[config.mk]
export PLATFORM = ihp-sg13g2
export DESIGN_NAME = tape_register_file
export DESIGN_NICKNAME = d
export VERILOG_FILES = /design/src/rtl/tape_pkg.sv /design/src/rtl/tape_cell_alu.sv /design/src/rtl/tape_register_file.sv
export SDC_FILE = /design/constraint.sdc
export NUM_CORES = 1
export LEC_CHECK = 0
export BUFFER_PORTS_ARGS = -buffer_cell sg13g2_buf_4
export CORE_MARGIN = 24
export CORE_UTILIZATION = 45
export CTS_CLUSTER_DIAMETER = 100
export CTS_CLUSTER_SIZE = 8
export DETAILED_ROUTE_END_ITERATION = 10
export PLACE_DENSITY = 0.72
export SYNTH_ARGS = -nofsm -noshare
export SYNTH_HDL_FRONTEND = slang
export SYNTH_SLANG_ARGS = --single-unit
[constraint.sdc]
create_clock -name i_clock -period 4.8 [get_ports i_clock]
set_input_delay 0.72 -clock i_clock [delete_from_list [all_inputs] [get_ports i_clock]]
set_output_delay 0.72 -clock i_clock [all_outputs]
set_load 0.05 [all_outputs]
[src/rtl/tape_pkg.sv]
// Shared definitions for the interpreter data tape.
// Contents:
//   tape_op_t     3-bit operation code, plus the OP_* constants
//   tape_state_e  sequencer state (idle / clear sweep)
package tape_pkg;

    typedef logic [2:0] tape_op_t;

    localparam tape_op_t OP_NOP   = 3'd0;
    localparam tape_op_t OP_INC   = 3'd1;
    localparam tape_op_t OP_DEC   = 3'd2;
    localparam tape_op_t OP_RIGHT = 3'd3;
    localparam tape_op_t OP_LEFT  = 3'd4;
    localparam tape_op_t OP_LOAD  = 3'd5;
    localparam tape_op_t OP_CLEAR = 3'd6;

    typedef enum logic [0:0] {
        StIdle  = 1'b0,
        StSweep = 1'b1
    } tape_state_e;

endpackage

[src/rtl/tape_cell_alu.sv]
// Next-value logic for a single tape cell.
// Ports:
//   op          operation code; only INC, DEC and LOAD change the value
//   value       current cell contents
//   load_value  value written by LOAD
//   result      new cell contents (equals value for every other code)
// Arithmetic wraps modulo 2^c_width.
module tape_cell_alu
    import tape_pkg::*;
#(
    parameter int unsigned c_width = 8
) (
    input  tape_op_t           op,
    input  logic [c_width-1:0] value,
    input  logic [c_width-1:0] load_value,
    output logic [c_width-1:0] result
);

    always_comb begin
        result = value;
        case (op)
            OP_INC:  result = value + c_width'(1);
            OP_DEC:  result = value - c_width'(1);
            OP_LOAD: result = load_value;
            default: result = value;
        endcase
    end

endmodule

[src/rtl/tape_register_file.sv]
// Interpreter data tape: c_depth cells of c_width bits with an internal pointer.
// One operation per cycle is accepted through i_valid/o_ready. OP_CLEAR starts a
// sweep that zeroes one cell per cycle (index 0 upwards) and then parks the
// pointer at 0; the block is busy for exactly c_depth cycles.
// Ports:
//   i_clock    rising-edge clock
//   i_reset    asynchronous active-high reset (clears all cells and the pointer)
//   i_valid    operation request
//   i_op       operation code (tape_pkg OP_*)
//   i_data     value for OP_LOAD
//   o_ready    high when an operation can be accepted (idle)
//   o_data     contents of the cell under the pointer
//   o_pointer  current pointer
//   o_zero     o_data == 0
// All outputs depend on stored state only.
module tape_register_file
    import tape_pkg::*;
#(
    parameter  int unsigned c_width     = 8,
    parameter  int unsigned c_depth     = 16,
    localparam int unsigned c_ptr_width = (c_depth > 1) ? $clog2(c_depth) : 1
) (
    input  logic                   i_clock,
    input  logic                   i_reset,
    input  logic                   i_valid,
    input  logic [2:0]             i_op,
    input  logic [c_width-1:0]     i_data,
    output logic                   o_ready,
    output logic [c_width-1:0]     o_data,
    output logic [c_ptr_width-1:0] o_pointer,
    output logic                   o_zero
);

    localparam logic [c_ptr_width-1:0] ptr_last = c_ptr_width'(c_depth - 1);
    localparam logic [c_ptr_width-1:0] ptr_one  = c_ptr_width'(1);

    // Flops rather than RAM: reset has to clear every cell at once.
    logic [c_width-1:0]     cells_q [c_depth];
    logic [c_width-1:0]     cells_d [c_depth];
    logic [c_ptr_width-1:0] ptr_q, ptr_d;
    logic [c_ptr_width-1:0] sweep_q, sweep_d;
    tape_state_e            state_q, state_d;

    logic                   accept;
    tape_op_t               alu_op;
    logic [c_width-1:0]     cur_cell;
    logic [c_width-1:0]     alu_result;

    assign cur_cell = cells_q[ptr_q];
    assign accept   = i_valid && (state_q == StIdle);
    // Only accepted requests reach the ALU, so an unaccepted op can never
    // modify a cell even if the write logic below changes.
    assign alu_op   = accept ? tape_op_t'(i_op) : OP_NOP;

    tape_cell_alu #(
        .c_width (c_width)
    ) u_alu (
        .op         (alu_op),
        .value      (cur_cell),
        .load_value (i_data),
        .result     (alu_result)
    );

    always_comb begin
        cells_d = cells_q;
        ptr_d   = ptr_q;
        sweep_d = sweep_q;
        state_d = state_q;

        case (state_q)
            StIdle: begin
                if (accept) begin
                    case (tape_op_t'(i_op))
                        OP_INC, OP_DEC, OP_LOAD: begin
                            cells_d[ptr_q] = alu_result;
                        end
                        OP_RIGHT: begin
                            ptr_d = (ptr_q == ptr_last) ? '0 : ptr_q + ptr_one;
                        end
                        OP_LEFT: begin
                            ptr_d = (ptr_q == '0) ? ptr_last : ptr_q - ptr_one;
                        end
                        OP_CLEAR: begin
                            state_d = StSweep;
                            sweep_d = '0;
                        end
                        default: ;
                    endcase
                end
            end
            StSweep: begin
                cells_d[sweep_q] = '0;
                if (sweep_q == ptr_last) begin
                    state_d = StIdle;
                    ptr_d   = '0;
                    sweep_d = '0;
                end else begin
                    sweep_d = sweep_q + ptr_one;
                end
            end
            default: begin
                state_d = StIdle;
            end
        endcase
    end

    always_ff @(posedge i_clock or posedge i_reset) begin
        if (i_reset) begin
            for (int i = 0; i < int'(c_depth); i++) begin
                cells_q[i] <= '0;
            end
            ptr_q   <= '0;
            sweep_q <= '0;
            state_q <= StIdle;
        end else begin
            cells_q <= cells_d;
            ptr_q   <= ptr_d;
            sweep_q <= sweep_d;
            state_q <= state_d;
        end
    end

    assign o_ready   = (state_q == StIdle);
    assign o_data    = cur_cell;
    assign o_pointer = ptr_q;
    assign o_zero    = (cur_cell == '0);

endmodule

# After elaboration in Yosys (flattened, before gate mapping)
# Cells that the tools add are included.
[totals]
regBits = 137
in_bits = 14
word_cells = 85
out_inout_bits = 14
[classes]
n_eq_ne = 16
addsub = 5
order_cmp = 4
bitwise = 5
n_reduce_logical = 9
mux = 27
[op_table]
columns = ["op", "count"]
rows = [
  ["128-bit 2-to-1 mux", 2],
  ["128-bit case mux with 2 select lines", 1],
  ["128-bit bitwise AND", 1],
  ["128-bit bitwise mux", 1],
  ["128-bit NOT", 1],
  ["8-bit demux with 4-bit select", 2],
  ["8-bit binary-select mux with 4-bit select", 1],
  ["8-bit 2-to-1 mux", 4],
  ["4-bit 2-to-1 mux", 7],
  ["4-bit case mux with 2 select lines", 3],
  ["8-bit case mux with 3 select lines", 1],
  ["3-bit == test, second input constant", 4],
  ["5-bit >= comparator, second input constant", 2],
  ["5-bit by 1-bit < comparator with 1-bit output, second input constant", 2],
  ["4-bit NOT with 5-bit output", 2],
  ["3-bit by 2-bit == test with 1-bit output, second input constant", 3],
  ["4-bit by 1-bit adder with 4-bit output, second input constant", 2],
  ["8-bit by 1-bit adder with 8-bit output, second input constant", 1],
  ["4-bit == test, second input constant", 2],
  ["8-bit zero test", 1],
  ["2-bit by 1-bit inequality test with 1-bit output, second input constant", 4],
  ["8-bit by 1-bit subtractor with 8-bit output, second input constant", 1],
  ["3-bit by 1-bit == test with 1-bit output, second input constant", 2],
  ["4-bit zero test", 1],
  ["10 further kinds", 15],
]

# Longest topological paths before layout
# Gate-level depths: netlist of the first run.
[depth]
ltp_word = 10
ltp_mapped = 13
mapped_depth_nobuf = 7

# Modules after synthesis
# Synthesis of the first run repeated with hierarchy kept, for this count alone.
[unflattened]
cells_unflattened = 893
area_unflattened_um2 = 15004.2
[modules_own_cells]
columns = ["module", "seq_area_each_um2", "instances", "area_per_inst_um2", "cells_per_inst"]
rows = [
  ["tape_register_file", 6711.5, 1, 13870.4, 777],
  ["tape_cell_alu", 0.0, 1, 1133.8, 116],
]

# Least setup slack after synthesis of the first run
# Ideal clock, no wire load.
[synth_timing]
path_kind = "register to output"
start = "register ptr_q[0] (netlist: o_pointer[0])"
end = "output o_zero"
slack_ns = 2.219
t_required_ns = 4.080
t_arrival_ns = 1.861
path_stages_with_launch = 9
path_buffers = 5
cell_sequence = "dfrbpq_1 > buf_16 > buf_8 > buf_8 > mux4_1 > mux4_1 > buf_1 > buf_1 > nor2_1"
[synth_between]
elab_chain_cells = 5
[synth_rtl]
columns = ["item", "line", "text"]
rows = [
  ["from (decl)", "tape_register_file.sv:40", "logic [c_ptr_width-1:0] ptr_q, ptr_d;"],
  ["from (signal assigned)", "tape_register_file.sv:117", "ptr_q <= ptr_d;"],
  ["4-bit NOT with 5-bit output (not written as such)", "tape_register_file.sv:49", "assign cur_cell = cells_q[ptr_q];"],
  ["8-bit binary-select mux with 4-bit select", "tape_register_file.sv:49", ""],
  ["8-bit 2-to-1 mux (not written as such) (2 in series)", "tape_register_file.sv:49", ""],
  ["named net o_data[7]", "tape_register_file.sv:29", "output logic [c_width-1:0] o_data,"],
  ["8-bit zero test", "tape_register_file.sv:126", "assign o_zero = (cur_cell == '0);"],
  ["to (decl)", "tape_register_file.sv:31", "output logic o_zero"],
]
# The timed path passes the listed nets, and every way through them passes these cells. The select of a mux whose other input is x is not followed.

# Worst setup path in the final report of the first run
[layout_timing]
start = "register ptr_q[0] (netlist: o_pointer[0])"
end = "output o_zero"
[layout_between]
elab_chain_cells = 5
[layout_rtl]
columns = ["item", "line"]
rows = [
  ["4-bit NOT with 5-bit output (not written as such)", "tape_register_file.sv:49"],
  ["8-bit binary-select mux with 4-bit select", "tape_register_file.sv:49"],
  ["8-bit 2-to-1 mux (not written as such) (2 in series)", "tape_register_file.sv:49"],
  ["8-bit zero test", "tape_register_file.sv:126"],
]
# Every way passes these cells. The select of a mux whose other input is x is not followed.

==> flow_metrics.env, run 1 <==
export IMPL_status="complete, but fails checks"
export IMPL_violations="max-fanout violations"
export IMPL_slew_headroom_pct=73.0
export IMPL_ctsLongestPathBuffers=3
export IMPL_fin_ws_ns=1.31
export IMPL_synth_top_area_share_pct=44.3
export IMPL_synth_seq_cells=137
export IMPL_pwr_density_cell_nw_per_um2=233
export IMPL_synth_nets=919
export IMPL_ant_nets=0
export IMPL_report_final_slew_viol_count=0
export IMPL_cts_root_buf="buf_8"
export IMPL_crit_fanout=8
export IMPL_final_cell_area_um2=16700
export IMPL_synthFlopType="dfrbpq_1"
export IMPL_r2r_cells=11
export IMPL_multiInputGateArea_um2=7260
export IMPL_finalClockSkew_ns=0.0142
export IMPL_tightestPinTransition_ns=0.676
export IMPL_final_hold_viol_count=0
export IMPL_nNetsFinal=988
export IMPL_drtIter0Drc=551
export IMPL_drt_metal2_wl_mm=16.7
export IMPL_drc=0
export IMPL_placementRows=47
export IMPL_cts_repair_resized=0
export IMPL_maxCapViolations=0
export IMPL_fin_hold_ws_ns=0.284
export IMPL_p_leak_nw=1090
export IMPL_grt_pass1_vias=7274
export IMPL_grt_usage_pct=8.75
export IMPL_routed_wl_metal3_mm=16.7
export IMPL_firstDrtPassIters=4
export IMPL_crit_path_start_kind="flop"
export IMPL_rsz0062_at_grt="no"
export IMPL_nWellTaps=0
export IMPL_worstPathRequired_ns=4.08
export IMPL_cts_sinks=137
export IMPL_clock_latency_ns=0.38
export IMPL_timing_setup_tns_ns=0
export IMPL_synth_avg_cell_area_um2=16.7
export IMPL_ctsHoldBuffers=0
export IMPL_die_h_um=232
export IMPL_dpl_cell_area_um2=15200
export IMPL_netlist_area_um2=15200
export IMPL_vias_per_cell=7.72
export IMPL_max_freq_ghz=0.286
export IMPL_synth_area_leaders="dfrbpq_1, mux4_1, o21ai_1"
export IMPL_crit_path_end_kind="output pin"
export IMPL_numCtsBuffers=49
export IMPL_wire_per_inst_um=36.7
export IMPL_ios=28
export IMPL_synth_cell_types=36
export IMPL_utilization_pct=51.3
export IMPL_regArea_um2=6710
export IMPL_ys_seq_area_share_pct=44.3
export IMPL_timing_final_crit_period_ns=3.49
export IMPL_hold_depth=2
export IMPL_cts_tree="done"
export IMPL_gp_congestion=0.544
export IMPL_antenna_found_initial=0
export IMPL_die_w_um=232
export IMPL_ir_drop_v=0.00311
export IMPL_drv_fanout=1
export IMPL_dieArea_um2=53600
export IMPL_cts_max_level=5
export IMPL_dp_hpwl_mm=27.2
export IMPL_clk_pin_slew_ns=0.02
export IMPL_core_area_um2=32600
export IMPL_gr_total_overflow=0
export IMPL_syn2layout_area_growth_pct=10.4
export IMPL_num_fill_cells=1804
export IMPL_layout_drive_gt1_share_pct=10.6
export IMPL_finalSetupViolations=0
export IMPL_arrival_ns=2.77
export IMPL_grt_pass1_wl_mm=53.7
export IMPL_vias=7576
export IMPL_hold_path_class="flop to flop"
export IMPL_numPortBuffers=27
export IMPL_yosysWarnings=1
export IMPL_pre_cts_ws_ns=1.73
export IMPL_cts_setup_buffers=0
export IMPL_crit_type="flop to output pin"
export IMPL_totalWireLength_mm=36.0
export IMPL_metal4_length_mm=2.47
export IMPL_initial_core_util_pct=46.5
export IMPL_yosys_area_top_type="dfrbpq_1"
export IMPL_postSynthCellCount=905
export IMPL_num_antenna_cells=0
export IMPL_finalCritPeriodShare_pct=72.8
export IMPL_grt_max_degree=17
registers in the layout, indices dropped and copies added (netlist names):
name,flops
o_pointer,4
cells_q,128
state_q,1
sweep_q,4
logic make-up (layout without fill, tap and decap cells):
logic type                Yosys count  count (layout)  synth area share (%)
xor gates and xnor gates            8               8                 0.766
buffers and inverters             124             200                  7.83
and+or+nand+nor                   366             366                  22.8
AOI/OAI and AO/OA                 229             229                  14.8
muxes                              41              41                  9.52
DFF                               137             137                  44.3
Yosys cell counts (3+ instances only):
cell      number
o21ai_1      141
dfrbpq_1     137
nand2_1       97
a22oi_1       75
nand3_1       71
buf_1         67
nor2_1        64
mux4_1        35
nand4_1       33
buf_2         25
nor4_2        18
and2_1        15
inv_1         13
or3_1         13
nand2b_1      11
nor3_1        10
buf_4          8
buf_8          8
nor2b_1        8
a21o_1         6
mux2_1         6
and3_1         5
and4_1         5
or2_1          5
xor2_1         5
a21oi_1        4
nand2_2        3
nor2_2         3
xnor2_1        3
metal layers:
layer / vias up / track usage, % / part of all wire [%]
Metal5: - / 0 / 0.24
Metal4: 20 / 0.515 / 6.8
Metal3: 373 / 14.7 / 46
Metal2: 3597 / 20.5 / 46
Metal1: 3586 / - / -
power by group:
| part | internal [W] | total (W) | switching (W) |
|---|---|---|---|
| Combinational | 0.000399 | 0.000849 | 0.000450 |
| Sequential | 0.00159 | 0.00163 | 0.0000357 |
| Clock | 0.000993 | 0.00142 | 0.000429 |
| Total | 0.00299 | 0.00390 | 0.000915 |
area by class of cell:
| class | count | share of cell area (%) |
|---|---|---|
| Clock buffer | 49 | 8.99 |
| Sequential cell | 137 | 40.1 |
| Multi-Input combinational cell | 644 | 43.4 |
| Clock inverter | 9 | 0.293 |
| Timing Repair Buffer | 128 | 6.73 |
| Inverter | 14 | 0.466 |
placed cells by master, fill, tap and decap left out, drive strengths merged, types with 8 or more instances in the layout:
master and n:
nor2 67, nor3 12, dfrbpq 137, o21ai 141, nor2b 8, nand4 33
inv 23, nand2b 11, nor4 18, or3 13, and2 15, buf 177
mux4 35, nand2 100, nand3 71, a22oi 75
metrics by stage:
| step | total power (W) | cells |
|---|---|---|
| global route | 0.00400 | 981 |
| detailed placement | 0.00247 | 923 |
| finish | 0.00390 | 981 |
| CTS | 0.00389 | 981 |
| global placement | 0.00246 | 923 |
| floorplan | 0.00237 | 905 |
worst max-delay path, stage by stage (launching register included):
cell	delay (ns)
dfrbpq_1	0.34
buf_1	0.30
buf_1	0.38
mux4_1	0.33
a22oi_1	0.18
nand2_2	0.19
nor3_2	0.28
nand3_1	0.17
nor2_1	0.09
buf_4	0.15
final timing paths:
| kind | start | endpoint | slack [ns] |
|---|---|---|---|
| max | o_pointer[0]$_DFFE_PP0P_ | o_zero | 1.31 |
| min | cells_q[98]$_DFFE_PP0P_ | cells_q[98]$_DFFE_PP0P_ | 0.28 |
| max reg2reg | o_pointer[0]$_DFFE_PP0P_ | cells_q[92]$_DFFE_PP0P_ | 1.71 |
| min reg2reg | cells_q[98]$_DFFE_PP0P_ | cells_q[98]$_DFFE_PP0P_ | 0.28 |
| max in group asynchronous | i_reset | cells_q[115]$_DFFE_PP0P_ | 3.15 |
| min in group asynchronous | i_reset | cells_q[74]$_DFFE_PP0P_ | 0.73 |
(Power assumes the default switching activity.)
==> run 2, diff against run 1 <==
--- a/config.mk
+++ b/config.mk
@@ -11,7 +11,7 @@
 export CTS_CLUSTER_DIAMETER = 100
 export CTS_CLUSTER_SIZE = 8
 export DETAILED_ROUTE_END_ITERATION = 10
-export PLACE_DENSITY = 0.72
+export PLACE_DENSITY = 0.75
 export SYNTH_ARGS = -nofsm -noshare
 export SYNTH_HDL_FRONTEND = slang
 export SYNTH_SLANG_ARGS = --single-unit
==> constraint.sdc (replaced) <==
create_clock -name i_clock -period 2.9 [get_ports i_clock]
set_input_delay 0.435 -clock i_clock [delete_from_list [all_inputs] [get_ports i_clock]]
set_output_delay 0.435 -clock i_clock [all_outputs]
set_load 0.05 [all_outputs]
==> run 2 against run 1 <==
Net effect: the run still ends with max-fanout violations unresolved; worst setup slack lost 1.2 ns; combinational power grew 68%; clock skew shrank 0.0066 ns; worst hold slack lost 0.0028 ns; via count grew 2.3%; core utilization grew 0.46 points; first-iteration DRC count grew 21%; critical path type unchanged; clock power grew 65%; global-route usage grew 0.13 points; final area grew 0.89%.
==> flow_metrics.env, run 2 (same netlist as run 1, synthesis figures left out) <==
export IMPL_status="complete, but fails checks"
export IMPL_violations="max-fanout violations"
export IMPL_grt_pass1_wl_mm=54.7
export IMPL_numPortBuffers=27
export IMPL_dpl_cell_area_um2=15300
export IMPL_utilization_pct=51.8
export IMPL_ir_drop_v=0.00491
export IMPL_num_antenna_cells=0
export IMPL_ctsHoldBuffers=0
export IMPL_layout_drive_gt1_share_pct=11.4
export IMPL_maxCapViolations=0
export IMPL_antenna_found_initial=0
export IMPL_crit_path_frequent_cell="mux4_1"
export IMPL_drt_metal2_wl_mm=16.3
export IMPL_cts_tree="done"
export IMPL_numCtsBuffers=49
export IMPL_clk_pin_slew_ns=0.02
export IMPL_pwr_density_cell_nw_per_um2=384
export IMPL_syn2layout_area_growth_pct=11.3
export IMPL_nNetsFinal=1004
export IMPL_gr_total_overflow=0
export IMPL_p_leak_nw=1090
export IMPL_path_cells="buf_1 > mux4_1 > mux4_1 > or2_1 > inv_1 > nand3_1 > nor2_1 > buf_4"
export IMPL_top_layer_used="Metal5"
export IMPL_die_h_um=232
export IMPL_drc=0
export IMPL_initial_core_util_pct=46.5
export IMPL_ios=28
export IMPL_cts_setup_buffers=0
export IMPL_rsz0062_at_grt="no"
export IMPL_max_freq_ghz=0.364
export IMPL_slew_headroom_pct=72.9
export IMPL_drv_fanout=1
export IMPL_crit_type="flop to output pin"
export IMPL_hold_path_class="flop to flop"
export IMPL_routed_wl_metal3_mm=16.6
export IMPL_ant_nets=0
export IMPL_drtIter0Drc=666
export IMPL_arrival_ns=2.31
export IMPL_wire_per_inst_um=36.4
export IMPL_firstDrtPassIters=4
export IMPL_grt_usage_pct=8.88
export IMPL_cts_repair_resized=0
export IMPL_nWellTaps=0
export IMPL_totalWireLength_mm=36.3
export IMPL_finalClockSkew_ns=0.00759
export IMPL_final_hold_viol_count=0
export IMPL_cts_sinks=137
export IMPL_final_cell_mix="o21ai_1, dfrbpq_1, buf_1"
export IMPL_dieArea_um2=53600
export IMPL_tightestPinTransition_ns=0.680
export IMPL_report_final_slew_viol_count=0
export IMPL_cts_max_level=5
export IMPL_crit_path_end_kind="output pin"
export IMPL_ctsLongestPathBuffers=3
export IMPL_finalCritPeriodShare_pct=94.7
export IMPL_grt_pass1_vias=7401
export IMPL_largest_reg_flops=128
export IMPL_clock_latency_ns=0.37
export IMPL_vias=7751
export IMPL_grt_max_degree=17
export IMPL_crit_fanout=8
export IMPL_cp_slowest_stage_delay_ns=0.41
export IMPL_cp_top_family="buffers and inverters"
export IMPL_vias_per_cell=7.77
export IMPL_die_w_um=232
export IMPL_cts_root_buf="buf_8"
export IMPL_gp_congestion=0.552
export IMPL_cp_num_buf_inv=3
export IMPL_finalSetupViolations=0
export IMPL_timing_final_crit_period_ns=2.75
export IMPL_worstPathRequired_ns=2.47
export IMPL_placementRows=47
export IMPL_metal4_length_mm=3.14
export IMPL_cpMaxStageDelayCell="buf_1"
export IMPL_top_register="cells_q"
export IMPL_crit_path_start_kind="flop"
export IMPL_core_area_um2=32600
export IMPL_timing_setup_tns_ns=0
export IMPL_final_cell_area_um2=16900
export IMPL_dp_hpwl_mm=27.5
export IMPL_final_common_cell="o21ai_1"
[run 2: final timing paths]
check,start,end,slack (ns),cells past startpoint
max,o_pointer[0]$_DFFE_PP0P_,o_zero,0.15,8
min,cells_q[84]$_DFFE_PP0P_,cells_q[84]$_DFFE_PP0P_,0.28,2
max reg2reg,o_pointer[0]$_DFFE_PP0P_,cells_q[15]$_DFFE_PP0P_,0.41,10
min reg2reg,cells_q[84]$_DFFE_PP0P_,cells_q[84]$_DFFE_PP0P_,0.28,2
max in group asynchronous,i_reset,cells_q[62]$_DFFE_PP0P_,1.78,5
min in group asynchronous,i_reset,cells_q[71]$_DFFE_PP0P_,0.35,2
[run 2: routing by layer]
metal | vias up | GRT usage [%]
Metal1 | 3607 | -
Metal2 | 3633 | 20.6
Metal3 | 483 | 14.6
Metal4 | 28 | 0.933
Metal5 | - | 0.0831
[run 2: layout make-up]
class | count | area [um2]
repair buffers | 144 | 1270
multi-input cells | 644 | 7260
inverters | 14 | 79.8
clock inverters | 9 | 49.0
clock buffers | 49 | 1500
flip-flops and latches | 137 | 6710
fillers | 1778 | 15700
[run 2: worst reg2reg max path, stage delays in order (launching register included)]
cell	delay, ns
dfrbpq_1	0.35
buf_8	0.18
buf_1	0.20
mux4_1	0.27
a22oi_1	0.13
nand2_2	0.15
nor3_2	0.25
nand4_1	0.43
buf_1	0.23
nand4_1	0.09
nand3_1	0.08
[run 2: through the flow]
stage / cells / power (W) / setup slack, ns / hold slack (ns)
after global routing: 997 / 0.00665 / 0.00792 / 0.297
after global placement: 939 / 0.00411 / 0.524 / 0.271
final: 997 / 0.00648 / 0.154 / 0.281
after floorplan: 905 / 0.00392 / 0.604 / 0.262
after CTS: 997 / 0.00645 / 0.156 / 0.283
after detailed placement: 939 / 0.00412 / 0.426 / 0.276
[run 2: report_power, final]
part           internal [W]  switching, W
combinational      0.000672      0.000754
clock               0.00164      0.000700
sequential          0.00264     0.0000713
total               0.00495       0.00153
==> run 3, diff against run 2 <==
--- a/config.mk
+++ b/config.mk
@@ -6,7 +6,7 @@
 export NUM_CORES = 1
 export LEC_CHECK = 0
 export BUFFER_PORTS_ARGS = -buffer_cell sg13g2_buf_4
-export CORE_MARGIN = 24
+export CORE_MARGIN = 30
 export CORE_UTILIZATION = 45
 export CTS_CLUSTER_DIAMETER = 100
 export CTS_CLUSTER_SIZE = 8
==> run 3 against run 2 <==
Net effect: the run still ends with max-fanout violations unresolved; flip-flop and latch count unchanged; sequential power about the same; core utilization down 0.83 points; total power up 0.49%; clock skew up 0.011 ns; critical path type unchanged.
==> flow_metrics.env, run 3 (same netlist as run 1, synthesis figures left out) <==
export IMPL_status="complete, but fails checks"
export IMPL_violations="max-fanout violations"
export IMPL_timing_setup_tns_ns=0
export IMPL_cp_num_buf_inv=2
export IMPL_die_h_um=244
export IMPL_report_final_slew_viol_count=0
export IMPL_ctsHoldBuffers=0
export IMPL_drc=0
export IMPL_initial_core_util_pct=45.7
export IMPL_slew_headroom_pct=74.0
export IMPL_cts_root_buf="buf_8"
export IMPL_layout_drive_gt1_share_pct=11.5
export IMPL_totalWireLength_mm=37.3
export IMPL_gr_total_overflow=0
export IMPL_cpMaxStageDelayCell="dfrbpq_1"
export IMPL_nNetsFinal=1009
export IMPL_clock_latency_ns=0.38
export IMPL_grt_pass1_wl_mm=55.7
export IMPL_cts_repair_resized=0
export IMPL_final_cell_mix="o21ai_1, dfrbpq_1, buf_1"
export IMPL_grt_usage_pct=8.28
export IMPL_cp_slowest_stage_delay_ns=0.30
export IMPL_ctsLongestPathBuffers=3
export IMPL_routed_wl_metal3_mm=16.8
export IMPL_crit_path_start_kind="flop"
export IMPL_pwr_density_cell_nw_per_um2=385
export IMPL_grt_pass1_vias=7566
export IMPL_clk_pin_slew_ns=0.03
export IMPL_crit_fanout=8
export IMPL_crit_type="flop to output pin"
export IMPL_finalNonFillerCells=1002
export IMPL_p_leak_nw=1120
export IMPL_syn2layout_area_growth_pct=11.6
export IMPL_finalClockSkew_ns=0.0189
export IMPL_antenna_found_initial=0
export IMPL_core_area_um2=33200
export IMPL_gp_congestion=0.551
export IMPL_maxCapViolations=0
export IMPL_drv_fanout=1
export IMPL_final_hold_viol_count=0
export IMPL_regArea_um2=6710
export IMPL_ios=28
export IMPL_finalSetupViolations=0
export IMPL_worstPathRequired_ns=2.47
export IMPL_max_freq_ghz=0.375
export IMPL_fin_hold_ws_ns=0.284
export IMPL_metal4_length_mm=3.00
export IMPL_tightestPinTransition_ns=0.652
export IMPL_numPortBuffers=27
export IMPL_rsz0062_at_grt="no"
export IMPL_wire_per_inst_um=37.2
export IMPL_drtIter0Drc=729
export IMPL_ant_nets=0
export IMPL_cp_top_family="simple AND/OR/NAND/NOR gates"
export IMPL_crit_path_end_kind="output pin"
export IMPL_cts_setup_buffers=0
export IMPL_timing_final_crit_period_ns=2.67
export IMPL_finalCritPeriodShare_pct=91.9
export IMPL_multiInputGateArea_um2=7260
export IMPL_top_register="cells_q"
export IMPL_firstDrtPassIters=4
export IMPL_num_fill_cells=1841
export IMPL_ir_drop_v=0.00893
export IMPL_vias=7795
export IMPL_dp_cells=944
export IMPL_placementRows=48
export IMPL_cts_max_level=5
export IMPL_dp_hpwl_mm=27.8
export IMPL_die_w_um=244
export IMPL_grt_max_degree=17
export IMPL_cts_sinks=137
export IMPL_hold_path_class="flop to flop"
export IMPL_largest_reg_flops=128
export IMPL_nWellTaps=0
export IMPL_dieArea_um2=59300
export IMPL_arrival_ns=2.23
export IMPL_cts_tree="done"
export IMPL_path_cells="buf_1 > mux4_1 > a22oi_1 > nand2_2 > nor3_2 > nand3_1 > nor2_1 > buf_4"
export IMPL_utilization_pct=51.0
export IMPL_vias_per_cell=7.78
export IMPL_numCtsBuffers=49
export IMPL_final_common_cell="o21ai_1"
export IMPL_num_antenna_cells=0
export IMPL_drt_metal2_wl_mm=17.4
-- run 3: layout make-up --
type                       instances  area share [%]
clock buffer                      49            8.89
inverter                          14           0.472
sequential                       137            39.7
clock inverter                     9           0.290
timing repair buffer             149            7.76
multi-input combinational        644            42.9
-- run 3: routing by layer --
layer | track usage, % | vias up | share of wire, %
Metal5 | 0 | - | 0.41
Metal4 | 0.752 | 22 | 8.0
Metal3 | 13.5 | 470 | 45
Metal2 | 19.5 | 3682 | 47
Metal1 | - | 3621 | -
-- run 3: final timing paths --
kind                                               start                       to  slack [ns]  cells past startpoint
worst max-delay path            o_pointer[1]$_DFFE_PP0P_                   o_zero        0.23                      8
worst min-delay path             cells_q[76]$_DFFE_PP0P_  cells_q[76]$_DFFE_PP0P_        0.28                      2
worst max register to register  o_pointer[1]$_DFFE_PP0P_   cells_q[7]$_DFFE_PP0P_        0.49                      9
worst min register to register   cells_q[76]$_DFFE_PP0P_  cells_q[76]$_DFFE_PP0P_        0.28                      2
max in group asynchronous                        i_reset  cells_q[57]$_DFFE_PP0P_        1.83                      5
min in group asynchronous                        i_reset  cells_q[76]$_DFFE_PP0P_        0.30                      2
-- run 3: tightest hold or removal path: stages, from the launching register on --
cell	delay (ns)
dfrbpq_1	0.18
nand2_1	0.04
o21ai_1	0.04
-- run 3: where the power goes --
| part | internal (W) | total, W | switching, W |
|---|---|---|---|
| logic | 0.000677 | 0.00145 | 0.000771 |
| registers | 0.00264 | 0.00270 | 0.0000628 |
| clock network | 0.00164 | 0.00236 | 0.000718 |
-- run 3: per-stage QoR --
| stage | total power, W | area (um2) | setup slack [ns] |
|---|---|---|---|
| floorplan | 0.00392 | 15200 | 0.604 |
| global placement | 0.00412 | 15400 | 0.590 |
| detailed placement | 0.00414 | 15400 | 0.593 |
| CTS | 0.00648 | 16900 | 0.253 |
| global route | 0.00667 | 16900 | 0.119 |
| finish | 0.00651 | 16900 | 0.235 |
